This run uses the IHP SG13G2 PDK with a modified .lib file. The gates' delay, capacitance and power values were changed, so the results differ from those of the original IHP SG13G2. The other PDK files (.lef, .gds, wire RC) are unchanged.

[config.mk]
export PLATFORM = ihp-sg13g2
export DESIGN_NAME = if_stage
export DESIGN_NICKNAME = d
export VERILOG_FILES = /design/src/rtl/mips_pkg.sv /design/src/rtl/imem_ram.sv /design/src/rtl/if_stage.sv
export SDC_FILE = /design/constraint.sdc
export NUM_CORES = 2
export LEC_CHECK = 0
export ABC_AREA = 1
export BUFFER_PORTS_ARGS = -buffer_cell sg13g2_buf_2
export CAP_MARGIN = 20
export CORE_UTILIZATION = 50
export DETAILED_ROUTE_END_ITERATION = 12
export GPL_ROUTABILITY_DRIVEN = 0
export GPL_TIMING_DRIVEN = 0
export LIB_FILES = /design/modified/sg13g2_stdcell_typ_1p20V_25C.lib
export PLACE_DENSITY = 0.71
export REMOVE_ABC_BUFFERS = 1
export SLEW_MARGIN = 5
export SYNTH_ARGS = -nofsm -noshare
export SYNTH_HDL_FRONTEND = slang
export SYNTH_HIERARCHICAL = 1
export SYNTH_SLANG_ARGS = --single-unit
[constraint.sdc]
create_clock -name clk -period 6.2 [get_ports clk]
set_clock_uncertainty 0.15 [all_clocks]
set_input_delay 1.55 -clock clk [delete_from_list [all_inputs] [get_ports clk]]
set_output_delay 1.55 -clock clk [all_outputs]
set_load 0.05 [all_outputs]
[src/rtl/mips_pkg.sv]
// Shared constants and helpers for the MIPS pipeline stages.
package mips_pkg;

   localparam logic [31:0] NOP              = 32'h0000_0000;
   localparam logic [31:0] DEFAULT_RESET_PC = 32'h0000_0000;

   typedef enum logic [1:0] {
      MODE_ADVANCE,
      MODE_HOLD,
      MODE_FLUSH
   } fetch_mode_e;

   function automatic int unsigned word_idx_width(input int unsigned depth);
      return $clog2(depth);
   endfunction

endpackage

[src/rtl/imem_ram.sv]
// Instruction memory: asynchronous read, synchronous write, read-before-write.
module imem_ram #(
   parameter int unsigned DEPTH = 64,
   parameter int unsigned AW    = 6
) (
   input  logic          clk,
   input  logic          we,
   input  logic [AW-1:0] waddr,
   input  logic [31:0]   wdata,
   input  logic [AW-1:0] raddr,
   output logic [31:0]   rdata
);

   logic [31:0] mem_q [DEPTH];

   // Contents are never reset so a program loaded during reset survives it.
   always_ff @(posedge clk) begin
      if (we) begin
         mem_q[waddr] <= wdata;
      end
   end

   always_comb begin
      rdata = mem_q[raddr];
   end

endmodule

[src/rtl/if_stage.sv]
// Instruction-fetch stage: PC register, imem lookup and the IF/ID pipeline register.
module if_stage
   import mips_pkg::*;
#(
   parameter int unsigned IMEM_DEPTH = 64,
   parameter logic [31:0] RESET_PC   = DEFAULT_RESET_PC
) (
   input  logic        clk,
   input  logic        reset,
   input  logic        stall,
   input  logic        branch_taken,
   input  logic [31:0] branch_target,
   input  logic        imem_we,
   input  logic [31:0] imem_addr,
   input  logic [31:0] imem_wdata,
   output logic [31:0] PC_out,
   output logic [31:0] Instruction_out,
   output logic        valid_out,
   output logic [31:0] fetch_count,
   output logic [31:0] flush_count
);

   localparam int unsigned AW = word_idx_width(IMEM_DEPTH);

   logic [31:0] pc_q, pc_d;
   logic [31:0] pc_out_q, pc_out_d;
   logic [31:0] instr_q, instr_d;
   logic        valid_q, valid_d;
   logic [31:0] fetch_cnt_q, fetch_cnt_d;
   logic [31:0] flush_cnt_q, flush_cnt_d;

   logic [31:0] pc_plus4;
   logic [31:0] imem_rdata;
   fetch_mode_e mode;
   logic        unused_bits;

   imem_ram #(
      .DEPTH (IMEM_DEPTH),
      .AW    (AW)
   ) u_imem (
      .clk   (clk),
      .we    (imem_we),
      .waddr (imem_addr[AW+1:2]),
      .wdata (imem_wdata),
      .raddr (pc_q[AW+1:2]),
      .rdata (imem_rdata)
   );

   always_comb begin
      unused_bits = ^{branch_target[1:0], imem_addr[31:AW+2], imem_addr[1:0]};
   end

   always_comb begin
      mode = MODE_ADVANCE;
      if (branch_taken) begin
         mode = MODE_FLUSH;
      end else if (stall) begin
         mode = MODE_HOLD;
      end
   end

   always_comb begin
      pc_plus4    = pc_q + 32'd4;
      pc_d        = pc_q;
      pc_out_d    = pc_out_q;
      instr_d     = instr_q;
      valid_d     = valid_q;
      fetch_cnt_d = fetch_cnt_q;
      flush_cnt_d = flush_cnt_q;
      case (mode)
         MODE_FLUSH: begin
            pc_d        = {branch_target[31:2], 2'b00};
            pc_out_d    = '0;
            instr_d     = NOP;
            valid_d     = 1'b0;
            flush_cnt_d = flush_cnt_q + 32'd1;
         end
         MODE_ADVANCE: begin
            pc_d        = pc_plus4;
            pc_out_d    = pc_plus4;
            instr_d     = imem_rdata;
            valid_d     = 1'b1;
            fetch_cnt_d = fetch_cnt_q + 32'd1;
         end
         default: ;
      endcase
   end

   always_ff @(posedge clk) begin
      if (reset) begin
         pc_q        <= RESET_PC;
         pc_out_q    <= '0;
         instr_q     <= '0;
         valid_q     <= 1'b0;
         fetch_cnt_q <= '0;
         flush_cnt_q <= '0;
      end else begin
         pc_q        <= pc_d;
         pc_out_q    <= pc_out_d;
         instr_q     <= instr_d;
         valid_q     <= valid_d;
         fetch_cnt_q <= fetch_cnt_d;
         flush_cnt_q <= flush_cnt_d;
      end
   end

   always_comb begin
      PC_out          = pc_out_q;
      Instruction_out = instr_q;
      valid_out       = valid_q;
      fetch_count     = fetch_cnt_q;
      flush_count     = flush_cnt_q;
   end

endmodule

[ihp-sg13g2_excerpts/config.mk]
# Excerpt of ihp-sg13g2/config.mk
# A value set with ?= is a default, which the design's own settings replace.
export DONT_USE_CELLS += \
sg13g2_lgcp_1 \
sg13g2_sighold \
sg13g2_slgcp_1 \
sg13g2_dfrbp_2
export IO_PLACER_V ?= Metal2
export IO_PLACER_H ?= Metal3
export MIN_ROUTING_LAYER    ?= Metal2
export MAX_ROUTING_LAYER    ?= Metal5
[ihp-sg13g2_excerpts/tech.lef]
# Excerpt of ihp-sg13g2/lef/sg13g2_tech.lef
LAYER Metal2
  TYPE ROUTING ;
  DIRECTION VERTICAL ;
  PITCH 0.48 ;
  WIDTH 0.20 ;
END Metal2
LAYER Metal3
  TYPE ROUTING ;
  DIRECTION HORIZONTAL ;
  PITCH 0.42 ;
  WIDTH 0.20 ;
END Metal3
LAYER Metal4
  TYPE ROUTING ;
  DIRECTION VERTICAL ;
  PITCH 0.48 ;
  WIDTH 0.20 ;
END Metal4
LAYER Metal5
  TYPE ROUTING ;
  DIRECTION HORIZONTAL ;
  PITCH 0.42 ;
  WIDTH 0.20 ;
END Metal5
# Excerpt of ihp-sg13g2/lef/sg13g2_stdcell.lef
SITE CoreSite
  CLASS CORE ;
  SIZE 0.48 BY 3.78 ;
END CoreSite
[ihp-sg13g2_excerpts/setRC.tcl]
# Excerpt of ihp-sg13g2/setRC.tcl
# Resistance in kohm and capacitance in pF, per um of wire. Final timing uses extracted values instead.
set_layer_rc -layer Metal2 -resistance 2.53519E-03 -capacitance 1.69121E-04
set_layer_rc -layer Metal3 -resistance 1.54329E-03 -capacitance 1.82832E-04
set_layer_rc -layer Metal4 -resistance 6.31424E-04 -capacitance 1.66454E-04
set_layer_rc -layer Metal5 -resistance 6.84051E-04 -capacitance 8.57431E-05
set_wire_rc -signal -resistance 2.07259E-03 -capacitance 1.73072E-04
set_wire_rc -clock -resistance 2.48603E-03 -capacitance 1.44812E-04
[ihp-sg13g2_excerpts/modified/cells.lib]
/* Modified .lib (not the original IHP SG13G2 values) */
/* Excerpt of the modified library that the flow read. It holds, for a selection of cell families,
   the type with the most total area after synthesis. It also covers part of the worst setup path
   after layout. Some of that path's arcs have their delay table, with only the index points near
   the path's slews and loads. Further tables are examples, with their first few index points only.
   Everything else is left out. */
/* /design/modified/sg13g2_stdcell_typ_1p20V_25C.lib (modified) */
library (sg13g2_stdcell_typ_1p20V_25C) {
  delay_model : table_lookup;
  capacitive_load_unit (1,pf);
  leakage_power_unit : "1pW";
  time_unit : "1ns";
  voltage_unit : "1V";
  nom_voltage : 1.2;
  power_lut_template (POWER_7x7ds1) {
    variable_1 : input_transition_time;
    variable_2 : total_output_net_capacitance;
  }
  lu_table_template (TIMING_DELAY_7x7ds1) {
    variable_1 : input_net_transition;
    variable_2 : total_output_net_capacitance;
  }
  power_lut_template (passive_POWER_7x1ds1) {
    variable_1 : input_transition_time;
  }
  cell (sg13g2_a21o_1) {
    area : 12.7008;
    cell_leakage_power : 248.525;
    pin (X) {
      direction : "output";
      function : "((A1*A2)+B1)";
      max_capacitance : 0.3;
      timing () {
        related_pin : "A1";
        timing_sense : positive_unate;
        timing_type : combinational;
        cell_rise (TIMING_DELAY_7x7ds1) {
          index_1 ("0.0186, 0.0966, 0.174");
          index_2 ("0.001, 0.0234, 0.039");
          values ( \
            "0.0888456, 0.166606, 0.21502", \
            "0.128307, 0.206205, 0.254596", \
            "0.156274, 0.235407, 0.283835" \
          );
        }
      }
    }
    pin (A1) {
      direction : "input";
      capacitance : 0.00377744;
      rise_capacitance : 0.00376687;
      fall_capacitance : 0.00378801;
    }
    pin (A2) {
      direction : "input";
      capacitance : 0.0039022;
      rise_capacitance : 0.00396343;
      fall_capacitance : 0.00384096;
    }
    pin (B1) {
      direction : "input";
      capacitance : 0.00365797;
      rise_capacitance : 0.00374738;
      fall_capacitance : 0.00356856;
    }
  }
  cell (sg13g2_and3_1) {
    area : 12.7008;
    cell_leakage_power : 293.324;
    pin (X) {
      direction : "output";
      function : "(A*B*C)";
      max_capacitance : 0.3;
      timing () {
        related_pin : "A";
        timing_sense : positive_unate;
        timing_type : combinational;
        cell_rise (TIMING_DELAY_7x7ds1) {
          index_1 ("0.0186, 0.0966");
          index_2 ("0.001, 0.0234");
          values ( \
            "0.0899004, 0.165508", \
            "0.1217, 0.197818" \
          );
        }
      }
    }
    pin (A) {
      direction : "input";
      capacitance : 0.00271322;
      rise_capacitance : 0.0027056;
      fall_capacitance : 0.00272083;
    }
    pin (B) {
      direction : "input";
      capacitance : 0.00269042;
      rise_capacitance : 0.00273549;
      fall_capacitance : 0.00264535;
    }
    pin (C) {
      direction : "input";
      capacitance : 0.00269905;
      rise_capacitance : 0.00275697;
      fall_capacitance : 0.00264113;
    }
  }
  cell (sg13g2_buf_1) {
    area : 7.2576;
    pin (X) {
      direction : "output";
      function : "A";
      max_capacitance : 0.3;
      timing () {
        related_pin : "A";
        timing_sense : positive_unate;
        timing_type : combinational;
        cell_rise (TIMING_DELAY_7x7ds1) {
          index_1 ("0.0186, 0.0966");
          index_2 ("0.0234, 0.039, 0.0648, 0.108");
          values ( \
            "0.0703421, 0.0969235, 0.1408, 0.214091", \
            "0.0910291, 0.117654, 0.161461, 0.234865" \
          );
        }
      }
    }
    pin (A) {
      direction : "input";
      capacitance : 0.00285187;
      rise_capacitance : 0.00288884;
      fall_capacitance : 0.0028149;
    }
  }
  cell (sg13g2_buf_16) {
    area : 45.36;
    cell_leakage_power : 1939.55;
    pin (X) {
      direction : "output";
      function : "A";
      max_capacitance : 4.8;
    }
    pin (A) {
      direction : "input";
      capacitance : 0.0214829;
      rise_capacitance : 0.0218431;
      fall_capacitance : 0.0211226;
    }
  }
  cell (sg13g2_dfrbpq_1) {
    area : 48.9888;
    cell_leakage_power : 811.72;
    pin (Q) {
      direction : "output";
      function : "IQ";
      max_capacitance : 0.3;
      timing () {
        related_pin : "CLK";
        timing_sense : non_unate;
        timing_type : rising_edge;
        cell_rise (TIMING_DELAY_7x7ds1) {
          index_1 ("0.0186, 0.0966");
          index_2 ("0.001, 0.0234, 0.039");
          values ( \
            "0.117234, 0.166167, 0.198654", \
            "0.145412, 0.194776, 0.227351" \
          );
        }
      }
    }
    pin (CLK) {
      direction : "input";
      capacitance : 0.00351749;
      rise_capacitance : 0.00377107;
      fall_capacitance : 0.00322165;
      internal_power () {
        rise_power (passive_POWER_7x1ds1) {
          index_1 ("0.0186, 0.0966");
          values ( \
            "0.0119305, 0.0115133" \
          );
        }
      }
    }
    pin (D) {
      direction : "input";
      capacitance : 0.00180292;
      rise_capacitance : 0.0017901;
      fall_capacitance : 0.00181574;
    }
    pin (RESET_B) {
      direction : "input";
      capacitance : 0.00646006;
      rise_capacitance : 0.00647267;
      fall_capacitance : 0.00644954;
    }
    ff (IQ,IQN) {
      clear : "RESET_B'";
      clocked_on : "CLK";
      next_state : "D";
    }
  }
  cell (sg13g2_inv_1) {
    area : 5.4432;
    cell_leakage_power : 148.058;
    pin (Y) {
      direction : "output";
      function : "!(A)";
      max_capacitance : 0.3;
      timing () {
        related_pin : "A";
        timing_sense : negative_unate;
        timing_type : combinational;
        cell_rise (TIMING_DELAY_7x7ds1) {
          index_1 ("0.0186, 0.0966, 0.174");
          index_2 ("0.001, 0.0234, 0.039");
          values ( \
            "0.0178913, 0.0738603, 0.111479", \
            "0.0346551, 0.11082, 0.149938", \
            "0.0430296, 0.140096, 0.183776" \
          );
        }
      }
    }
    pin (A) {
      direction : "input";
      capacitance : 0.00298215;
      rise_capacitance : 0.00303597;
      fall_capacitance : 0.00292834;
    }
  }
  cell (sg13g2_nand2_1) {
    area : 7.2576;
    cell_leakage_power : 198.239;
    pin (Y) {
      direction : "output";
      function : "!(A*B)";
      max_capacitance : 0.3;
      internal_power () {
        related_pin : "B";
        rise_power (POWER_7x7ds1) {
          index_1 ("0.0186, 0.0966");
          index_2 ("0.001, 0.0234");
          values ( \
            "0.00130434, 0.001403", \
            "0.00120234, 0.00131197" \
          );
        }
      }
    }
    pin (A) {
      direction : "input";
      capacitance : 0.00357855;
      rise_capacitance : 0.00363027;
      fall_capacitance : 0.00352683;
    }
    pin (B) {
      direction : "input";
      capacitance : 0.00369287;
      rise_capacitance : 0.00383908;
      fall_capacitance : 0.00354665;
    }
  }
  cell (sg13g2_nand2_2) {
    area : 10.8864;
    pin (Y) {
      direction : "output";
      function : "!(A*B)";
      max_capacitance : 0.6;
      timing () {
        related_pin : "A";
        timing_sense : negative_unate;
        timing_type : combinational;
        cell_fall (TIMING_DELAY_7x7ds1) {
          index_1 ("0.0186, 0.0966");
          index_2 ("0.001, 0.0468");
          values ( \
            "0.0183209, 0.0848014", \
            "0.0321184, 0.112124" \
          );
        }
      }
    }
    pin (A) {
      direction : "input";
      capacitance : 0.00693361;
      rise_capacitance : 0.00704843;
      fall_capacitance : 0.0068188;
    }
    pin (B) {
      direction : "input";
      capacitance : 0.00708428;
      rise_capacitance : 0.00738086;
      fall_capacitance : 0.0067877;
    }
  }
  cell (sg13g2_nand2b_1) {
    area : 9.072;
    pin (Y) {
      direction : "output";
      function : "!(!A_N*B)";
      max_capacitance : 0.3;
      timing () {
        related_pin : "B";
        timing_sense : negative_unate;
        timing_type : combinational;
        cell_rise (TIMING_DELAY_7x7ds1) {
          index_1 ("0.0186, 0.0966");
          index_2 ("0.001, 0.0234");
          values ( \
            "0.0172634, 0.0597216", \
            "0.0345439, 0.0883265" \
          );
        }
      }
    }
    pin (A_N) {
      direction : "input";
      capacitance : 0.0027803;
      rise_capacitance : 0.0028174;
      fall_capacitance : 0.0027432;
    }
    pin (B) {
      direction : "input";
      capacitance : 0.00375146;
      rise_capacitance : 0.0038982;
      fall_capacitance : 0.00360473;
    }
  }
  cell (sg13g2_nand4_1) {
    area : 10.8864;
    pin (Y) {
      direction : "output";
      function : "!(A*B*C*D)";
      max_capacitance : 0.3;
      timing () {
        related_pin : "A";
        timing_sense : negative_unate;
        timing_type : combinational;
        cell_fall (TIMING_DELAY_7x7ds1) {
          index_1 ("0.0186, 0.0966, 0.174");
          index_2 ("0.001, 0.0234, 0.039");
          values ( \
            "0.0377139, 0.155899, 0.236752", \
            "0.0549673, 0.177871, 0.259027", \
            "0.067124, 0.199812, 0.281479" \
          );
        }
      }
    }
    pin (A) {
      direction : "input";
      capacitance : 0.00356008;
      rise_capacitance : 0.00359906;
      fall_capacitance : 0.00352108;
    }
    pin (B) {
      direction : "input";
      capacitance : 0.00373282;
      rise_capacitance : 0.00385266;
      fall_capacitance : 0.00361298;
    }
    pin (C) {
      direction : "input";
      capacitance : 0.00375605;
      rise_capacitance : 0.00389164;
      fall_capacitance : 0.00362045;
    }
    pin (D) {
      direction : "input";
      capacitance : 0.00371918;
      rise_capacitance : 0.00387037;
      fall_capacitance : 0.003568;
    }
  }
  cell (sg13g2_nor2_2) {
    area : 10.8864;
    cell_leakage_power : 305.184;
    pin (Y) {
      direction : "output";
      function : "!(A+B)";
      max_capacitance : 0.3;
      timing () {
        related_pin : "B";
        timing_sense : negative_unate;
        timing_type : combinational;
        cell_rise (TIMING_DELAY_7x7ds1) {
          index_1 ("0.0186, 0.0966, 0.174, 0.3294");
          index_2 ("0.001, 0.0234, 0.039");
          values ( \
            "0.0295079, 0.0943513, 0.137726", \
            "0.0490057, 0.12658, 0.170929", \
            "0.0590387, 0.153532, 0.201804", \
            "0.0729528, 0.194747, 0.253353" \
          );
        }
      }
    }
    pin (A) {
      direction : "input";
      capacitance : 0.00708005;
      rise_capacitance : 0.00702427;
      fall_capacitance : 0.00713583;
    }
    pin (B) {
      direction : "input";
      capacitance : 0.00683727;
      rise_capacitance : 0.00701637;
      fall_capacitance : 0.00665816;
    }
  }
  cell (sg13g2_o21ai_1) {
    area : 9.072;
    cell_leakage_power : 189.96;
    pin (Y) {
      direction : "output";
      function : "!((A1+A2)*B1)";
      max_capacitance : 0.3;
      timing () {
        related_pin : "A1";
        timing_sense : negative_unate;
        timing_type : combinational;
        cell_rise (TIMING_DELAY_7x7ds1) {
          index_1 ("0.0186, 0.0966, 0.174");
          index_2 ("0.001, 0.0234");
          values ( \
            "0.0648363, 0.216918", \
            "0.0924879, 0.248351", \
            "0.110467, 0.275252" \
          );
        }
      }
      internal_power () {
        related_pin : "B1";
        rise_power (POWER_7x7ds1) {
          index_1 ("0.0186, 0.0966");
          index_2 ("0.001, 0.0234");
          values ( \
            "0.00124282, 0.0016197", \
            "0.00113027, 0.00144649" \
          );
        }
      }
    }
    pin (A1) {
      direction : "input";
      capacitance : 0.00421444;
      rise_capacitance : 0.00433023;
      fall_capacitance : 0.00409865;
    }
    pin (A2) {
      direction : "input";
      capacitance : 0.00417575;
      rise_capacitance : 0.00440942;
      fall_capacitance : 0.00394207;
    }
    pin (B1) {
      direction : "input";
      capacitance : 0.00401204;
      rise_capacitance : 0.00412453;
      fall_capacitance : 0.00389955;
    }
  }
  cell (sg13g2_or2_1) {
    area : 9.072;
    cell_leakage_power : 228.641;
    pin (X) {
      direction : "output";
      function : "(A+B)";
      max_capacitance : 0.3;
      timing () {
        related_pin : "A";
        timing_sense : positive_unate;
        timing_type : combinational;
        cell_rise (TIMING_DELAY_7x7ds1) {
          index_1 ("0.0186, 0.0966");
          index_2 ("0.001, 0.0234, 0.039");
          values ( \
            "0.0400204, 0.0868621, 0.1177", \
            "0.0664066, 0.11362, 0.144495" \
          );
        }
      }
    }
    pin (A) {
      direction : "input";
      capacitance : 0.00330813;
      rise_capacitance : 0.00329546;
      fall_capacitance : 0.00332077;
    }
    pin (B) {
      direction : "input";
      capacitance : 0.00307814;
      rise_capacitance : 0.00314761;
      fall_capacitance : 0.00300866;
    }
  }
  cell (sg13g2_tiehi) {
    area : 7.2576;
    cell_leakage_power : 146.907;
    pin (L_HI) {
      direction : "output";
      function : "1";
    }
  }
}
The following results are with the modified .lib, not the original.
# Word level (Yosys, flattened, before mapping)
# Memory sizes are Yosys's and may differ from the RTL's. A register that Yosys moved wholly into a read port is not among the register bits.
# Index checks and enable logic that the tools add are counted.
totals:
  regBits: 161
  ramBits: 2048
  in_bits: 101
  output_inout_bits: 129
  elab_cells: 23
  mem_count: 1
memory_table:
  columns: ["memory", "depth", "word_bits", "rd", "rd_clocked_by_memory_dff", "wr", "line", "text"]
  rows:
  - ["u_imem.mem_q", 64, 32, 1, 1, 1, "imem_ram.sv:14", "logic [31:0] mem_q [DEPTH];"]
op_classes:
  add_sub_neg: 3
  n_eq_ne: 1
  muxes: 10
  n_reduce_logical: 2
op_table:
  columns: ["cell", "count"]
  rows:
  - ["$pmux W32 S2", 3]
  - ["$add A32 B1 Y32 const B", 2]
  - ["$add A32 B3 Y32 const B", 1]
  - ["$mux W6", 2]
  - ["$mux W1", 3]
  - ["$eq A2 B2 Y1 const B", 1]
  - ["$logic_not A2 Y1", 1]
  - ["$mux W2", 1]
  - ["$pmux W1 S2", 1]
  - ["$reduce_bool A2 Y1", 1]

# Logic depth before layout (Yosys ltp)
depth:
  depth_word: 6
  depth_mapped: 22
  ltp_nobuf: 21

# By module
# The synthesis kept the hierarchy.
modules_own_cells:
  columns: ["module", "n_inst", "cells_each", "area_per_inst_um2", "seq_area_each_um2"]
  rows:
  - ["imem_ram", 1, 11691, 197120.0, 100329.1]
  - ["if_stage", 1, 1010, 14540.6, 7691.2]

# Worst setup path after synthesis
# No wires, ideal clock.
synth_path:
  path_kind: "in2reg"
  startpoint: "in branch_taken"
  endpoint: "reg fetch_cnt_q[30], in the netlist fetch_count[30]"
  setup_ns: 0.086
  t_arrival_ns: 3.160
  required_ns: 5.964
  path_slack_ns: 2.804
  cell_stages: 22
  n_path_buf: 1
  cell_sequence: "buf_4 > inv_8 > nand2b_2 > nor2_2 > nand3_1 > nor2_2 > nand2_2 > inv_2 > nand2_2 > nor2_2 > nand4_1 > nor2_2 > nand4_1 > nor2_2 > nand4_1 > nor2_2 > nand4_1 > nor2_2 > nand3_1 > nand2b_1 > nand3_1 > inv_1"
synth_between:
  elab_chain_len: 2
synth_lines:
  columns: ["item", "line", "text"]
  rows:
  - ["from (decl)", "if_stage.sv:11", "input logic branch_taken,"]
  - ["$mux W2", "if_stage.sv:55", "if (branch_taken) begin"]
  - ["$logic_not A2 Y1", "if_stage.sv:70", "case (mode)"]
  - ["to (signal assigned)", "if_stage.sv:102", "fetch_cnt_q <= fetch_cnt_d;"]
  - ["to (decl)", "if_stage.sv:29", "logic [31:0] fetch_cnt_q, fetch_cnt_d;"]
# No other way between the ends.
# A chain may end at the register's enable or synchronous reset.

# Worst setup path in the final report
# Ends and elaborated chain as after synthesis.

# Cells and area after synthesis, for the excerpt's cell types
synth_cells_by_type:
  columns: ["lib_cell", "count", "total_area_um2"]
  rows:
  - ["dfrbpq_1", 2205, 108020.3]
  - ["nand2_1", 3714, 26954.7]
  - ["o21ai_1", 2097, 19024.0]
  - ["buf_16", 236, 10705.0]
  - ["nand2_2", 528, 5748.0]
  - ["nand2b_1", 597, 5416.0]
  - ["buf_1", 254, 1843.4]
  - ["inv_1", 269, 1464.2]
  - ["a21o_1", 74, 939.9]
  - ["nand4_1", 31, 337.5]
  - ["nor2_2", 15, 163.3]
  - ["tiehi", 2, 14.5]
  - ["and3_1", 1, 12.7]
  - ["or2_1", 1, 9.1]
  - ["other types (15)", 2677, 31008.1]
  - ["all cells", 12701, 211660.6]

# Worst setup path after layout, arc by arc
# With extracted wires. A load is pins plus wire; the timer also models wire resistance, so a delay can differ from the table's value at that load.
layout_path_start:
  path_kind: "in2reg"
  input_arrival_ns: 1.5500
layout_path_arcs:
  columns: ["lib_cell", "pins", "edges", "input_wire_delay_ns", "in_slew_ns", "fanout", "output_load_pF", "cell_delay_ns", "t_out_ns"]
  rows:
  - ["buf_2", "A -> X", "fall -> fall", 0.0000, 0.0001, 7, 0.0709, 0.0846, 1.6346]
  - ["inv_8", "A -> Y", "fall -> rise", 0.0019, 0.0711, 1, 0.0066, 0.0245, 1.6610]
  - ["buf_1", "A -> X", "rise -> rise", 0.0001, 0.0180, 4, 0.0307, 0.0820, 1.7431]
  - ["buf_1", "A -> X", "rise -> rise", 0.0009, 0.0799, 8, 0.0525, 0.1355, 1.8795]
  - ["nand2b_2", "B -> Y", "rise -> fall", 0.0012, 0.1332, 3, 0.0175, 0.0672, 1.9479]
  - ["buf_1", "A -> X", "fall -> fall", 0.0001, 0.0525, 8, 0.0514, 0.1124, 2.0604]
  - ["nor2_2", "B -> Y", "fall -> rise", 0.0002, 0.0997, 5, 0.0292, 0.1440, 2.2045]
  - ["nand3_1", "A -> Y", "rise -> fall", 0.0006, 0.1326, 3, 0.0161, 0.1204, 2.3255]
  - ["nor2_2", "B -> Y", "fall -> rise", 0.0002, 0.1084, 2, 0.0133, 0.0945, 2.4202]
  - ["nand2_2", "A -> Y", "rise -> fall", 0.0001, 0.0789, 3, 0.0156, 0.0534, 2.4737]
  - ["inv_2", "A -> Y", "fall -> rise", 0.0002, 0.0429, 2, 0.0119, 0.0352, 2.5091]
  - ["nand2_2", "A -> Y", "rise -> fall", 0.0000, 0.0300, 3, 0.0190, 0.0471, 2.5562]
  - ["nor2_2", "B -> Y", "fall -> rise", 0.0002, 0.0451, 2, 0.0096, 0.0628, 2.6192]
  - ["nand4_1", "A -> Y", "rise -> fall", 0.0001, 0.0565, 3, 0.0190, 0.1426, 2.7619]
  - ["nor2_2", "B -> Y", "fall -> rise", 0.0002, 0.1550, 4, 0.0195, 0.1312, 2.8933]
  - ["nand4_1", "A -> Y", "rise -> fall", 0.0002, 0.1118, 4, 0.0278, 0.2046, 3.0980]
  - ["nor2_2", "B -> Y", "fall -> rise", 0.0003, 0.2154, 3, 0.0135, 0.1193, 3.2176]
  - ["nand4_1", "A -> Y", "rise -> fall", 0.0001, 0.0977, 3, 0.0165, 0.1401, 3.3578]
  - ["nor2_2", "B -> Y", "fall -> rise", 0.0002, 0.1398, 4, 0.0183, 0.1217, 3.4797]
  - ["nand4_1", "A -> Y", "rise -> fall", 0.0001, 0.1037, 3, 0.0188, 0.1544, 3.6342]
  - ["nor2_2", "B -> Y", "fall -> rise", 0.0003, 0.1561, 4, 0.0161, 0.1178, 3.7522]
  - ["nand3_1", "A -> Y", "rise -> fall", 0.0001, 0.0981, 2, 0.0103, 0.0866, 3.8390]
  - ["nand2b_1", "B -> Y", "fall -> rise", 0.0001, 0.0752, 1, 0.0052, 0.0393, 3.8784]
  - ["nand3_1", "A -> Y", "rise -> fall", 0.0000, 0.0299, 1, 0.0054, 0.0495, 3.9279]
  - ["inv_1", "A -> Y", "fall -> rise", 0.0001, 0.0479, 1, 0.0024, 0.0283, 3.9562]
layout_capture:
  t_arrival_ns: 3.9562
  required_ns: 6.2558
  path_slack_ns: 2.2996

The following results are with the modified .lib, not the original.
==> metrics.txt <==
outcome finished, violations left; violated checks fanout limit; well tap count 0; Synth Register Bits 2205; Final Hold Viols 0; Global Route Usage Sum 0.142; Max IR drop VDD 8230 uV; Final Setup Violations 0; DRT Metal2 WL 245000 um; vias in the first global route 94600; area delta synth->final 11.3%; setup TNS 0 ns; final max-slew violation count 0; vias per cell 6.14; post-synthesis compound-gate area fraction 0.0944; final period utilization 0.629; reg2reg setup slack 2.95 ns; Fmax 256 MHz; first-pass GRT wire length 770000 um; IO Count 230; dominant cell type by area after synthesis dfrbpq_1; Worst slew margin 0.802; clock transition at the registers of the reported paths 0.02 ns; simple-gate share of the synthesized area 0.267; count leader, synth nand2_1; post-layout min period 3.90 ns; top cell type's share of synthesized area 0.510; Antenna Violating Nets Remaining 0; CTS Root Buffer Type buf_16; Least-Margin Pin Slew 0.497 ns; nets 16200; Synth Cell Area 212000 um2; Syn Area/Cell 16.7 um2; Worst setup SP type input pin; top post-synthesis cells by area dfrbpq_1 51%, nand2_1 13%, o21ai_1 9.0%, nand3_1 8.2%, buf_16 5.1%; worst reg2reg path endpoint pc_q[28]; DR WL Metal4 52500 um; Synth Instances 12700; Util after Layout 0.561; GRT overflow 0; chip height 686 um; full die area 470000 um2; WP data required 6.26 ns; Hold Crit Class reg2reg; DIE WIDTH 686 um; top post-synthesis cells by count 3714 x nand2_1, 2205 x dfrbpq_1, 2097 x o21ai_1; cts-stage hold buffer count 0; worst setup path category in2reg; Clock Path Buffers 4; mux cell area share after synthesis 0; CTS sink cnt 2205; XOR/XNOR Fraction of Synth Area 0; Site Rows 171; pin count of the biggest net entering global routing 17; Metal3 wire length 242000 um; DRC 0; antenna violations before repair 32; top layer in use Metal5; Power Density 170 nW/um2; Max FO, Critical Path 8; RSZ-0062 raised after global routing false; CTS tree built; Port Buffers 199; Post-CTS Setup Bufs 0; via count 99300; count of cell types in the netlist 29; worst reg2reg startpoint pc_q[5]; worst hold stages 2; # resized after CTS 0; starting density of the core 0.504; Hold Slack 0.0675 ns; critical hold path startpoint u_imem/mem_q[17][10]; CTS buffer count 357; Detail Placement HPWL 409000 um; Max Cap Viol 0; Total Wirelength 541000 um; share of cells above drive strength 1 0.0729; H-tree depth 6; sequential fraction of the synthesis area 0.510; Core Region 420000 um2; critical path endpoint category register; Synth Flop Type dfrbpq_1; Yosys Warn Count 4; CP Data Arrival Time 3.96 ns; largest family of logic cells by synthesized area simple AND/OR/NAND/NOR gates; max-fanout violation count 1; Hold EP u_imem/mem_q[17][10]; Skew-Pair Late Insertion Delay 0.30 ns; WL/cell 33.4 um; Leakage Power 30100 nW; Worst Reg2Reg Path Length in Cells 24; First DRT Iteration DRCs 7995; first-pass iteration count of the detailed router 5
[layout by cell type, fill, tap and decap left out]
master	netlist	layout
nand2_1	3714	3714
dfrbpq_1	2205	2205
tiehi	2	2205
o21ai_1	2097	2097
nand3_1	1915	1915
buf_1	254	1857
nand2b_1	597	597
nand2_2	528	528
buf_16	236	401
inv_1	269	269
buf_2	110	199
a21o_1	74	74
nand4_1	31	31
nor2_2	15	15
nor2_1	11	11
antennanp	0	10
inv_4	10	10
nor3_2	9	9
nand2b_2	7	7
inv_2	7	7
nor4_1	6	6
nor2b_1	5	5
inv_8	2	2
tielo	1	2
or2_1	1	1
nor3_1	1	1
and3_1	1	1
a21oi_1	1	1
buf_8	373	1
[worst max-delay path by stage]
stage / endpoint / startpoint
after floorplan: Instruction_out[31] / pc_q[4]
final: fetch_count[30] / branch_taken
after global placement: Instruction_out[5] / pc_q[4]
after CTS: fetch_count[30] / branch_taken
after global routing: fetch_count[30] / branch_taken
after detailed placement: fetch_count[30] / branch_taken
[kinds of logic (layout without fill, tap and decap cells)]
family | after synthesis | in the layout
simple gates | 6841 | 6841
flops | 2205 | 2205
compound gates | 2172 | 2172
buf+inv | 1480 | 2746
other cells | 3 | 2217
[state kept, by name, summed over array words and instances, names as in the netlist]
signal	cells
fetch_count	32
u_imem/mem_q	2048
PC_out	30
Instruction_out	32
pc_q	30
valid_out	1
flush_count	32
[power breakdown]
group / total, mW / internal [mW] / switching, mW
sequential: 24.0 / 23.4 / 0.677
clock: 12.7 / 7.19 / 5.50
combinational: 3.31 / 0.840 / 2.47
[worst max-delay path: stages]
cell and delay [ns]:
buf_2 0.08, inv_8 0.02, buf_1 0.08, buf_1 0.14, nand2b_2 0.07, buf_1 0.11, nor2_2 0.14, nand3_1 0.12
nor2_2 0.09, nand2_2 0.05, inv_2 0.04, nand2_2 0.05, nor2_2 0.06, nand4_1 0.14, nor2_2 0.13, nand4_1 0.20
nor2_2 0.12, nand4_1 0.14, nor2_2 0.12, nand4_1 0.15, nor2_2 0.12, nand3_1 0.09, nand2b_1 0.04, nand3_1 0.05
inv_1 0.03
[final cells by class]
cell class	instances	area (um2)
Fill cell	22700	184000
Sequential cell	2205	108000
Multi-Input combinational cell	9013	76400
Clock buffer	402	18200
Tie cell	2207	16000
Timing Repair Buffer	2056	15300
Inverter	288	1660
Antenna cell	10	54.4
[layer usage]
metal	vias up	global-route usage
Metal3	4703	0.232
Metal1	48200	-
Metal2	46300	0.326
Metal5	-	0.000892
Metal4	142	0.0203
[stage by stage]
step / total power, mW / worst slack (ns) / cells / instance area [um2]
global route: 41.0 / 2.24 / 16200 / 236000
floorplan: 26.5 / -9.68 / 13700 / 202000
CTS: 39.9 / 2.51 / 16200 / 236000
finish: 40.1 / 2.30 / 16200 / 236000
detailed placement: 27.3 / 2.07 / 15800 / 217000
global placement: 28.0 / -24.16 / 13900 / 204000
Power figures use the tool's default switching activity.
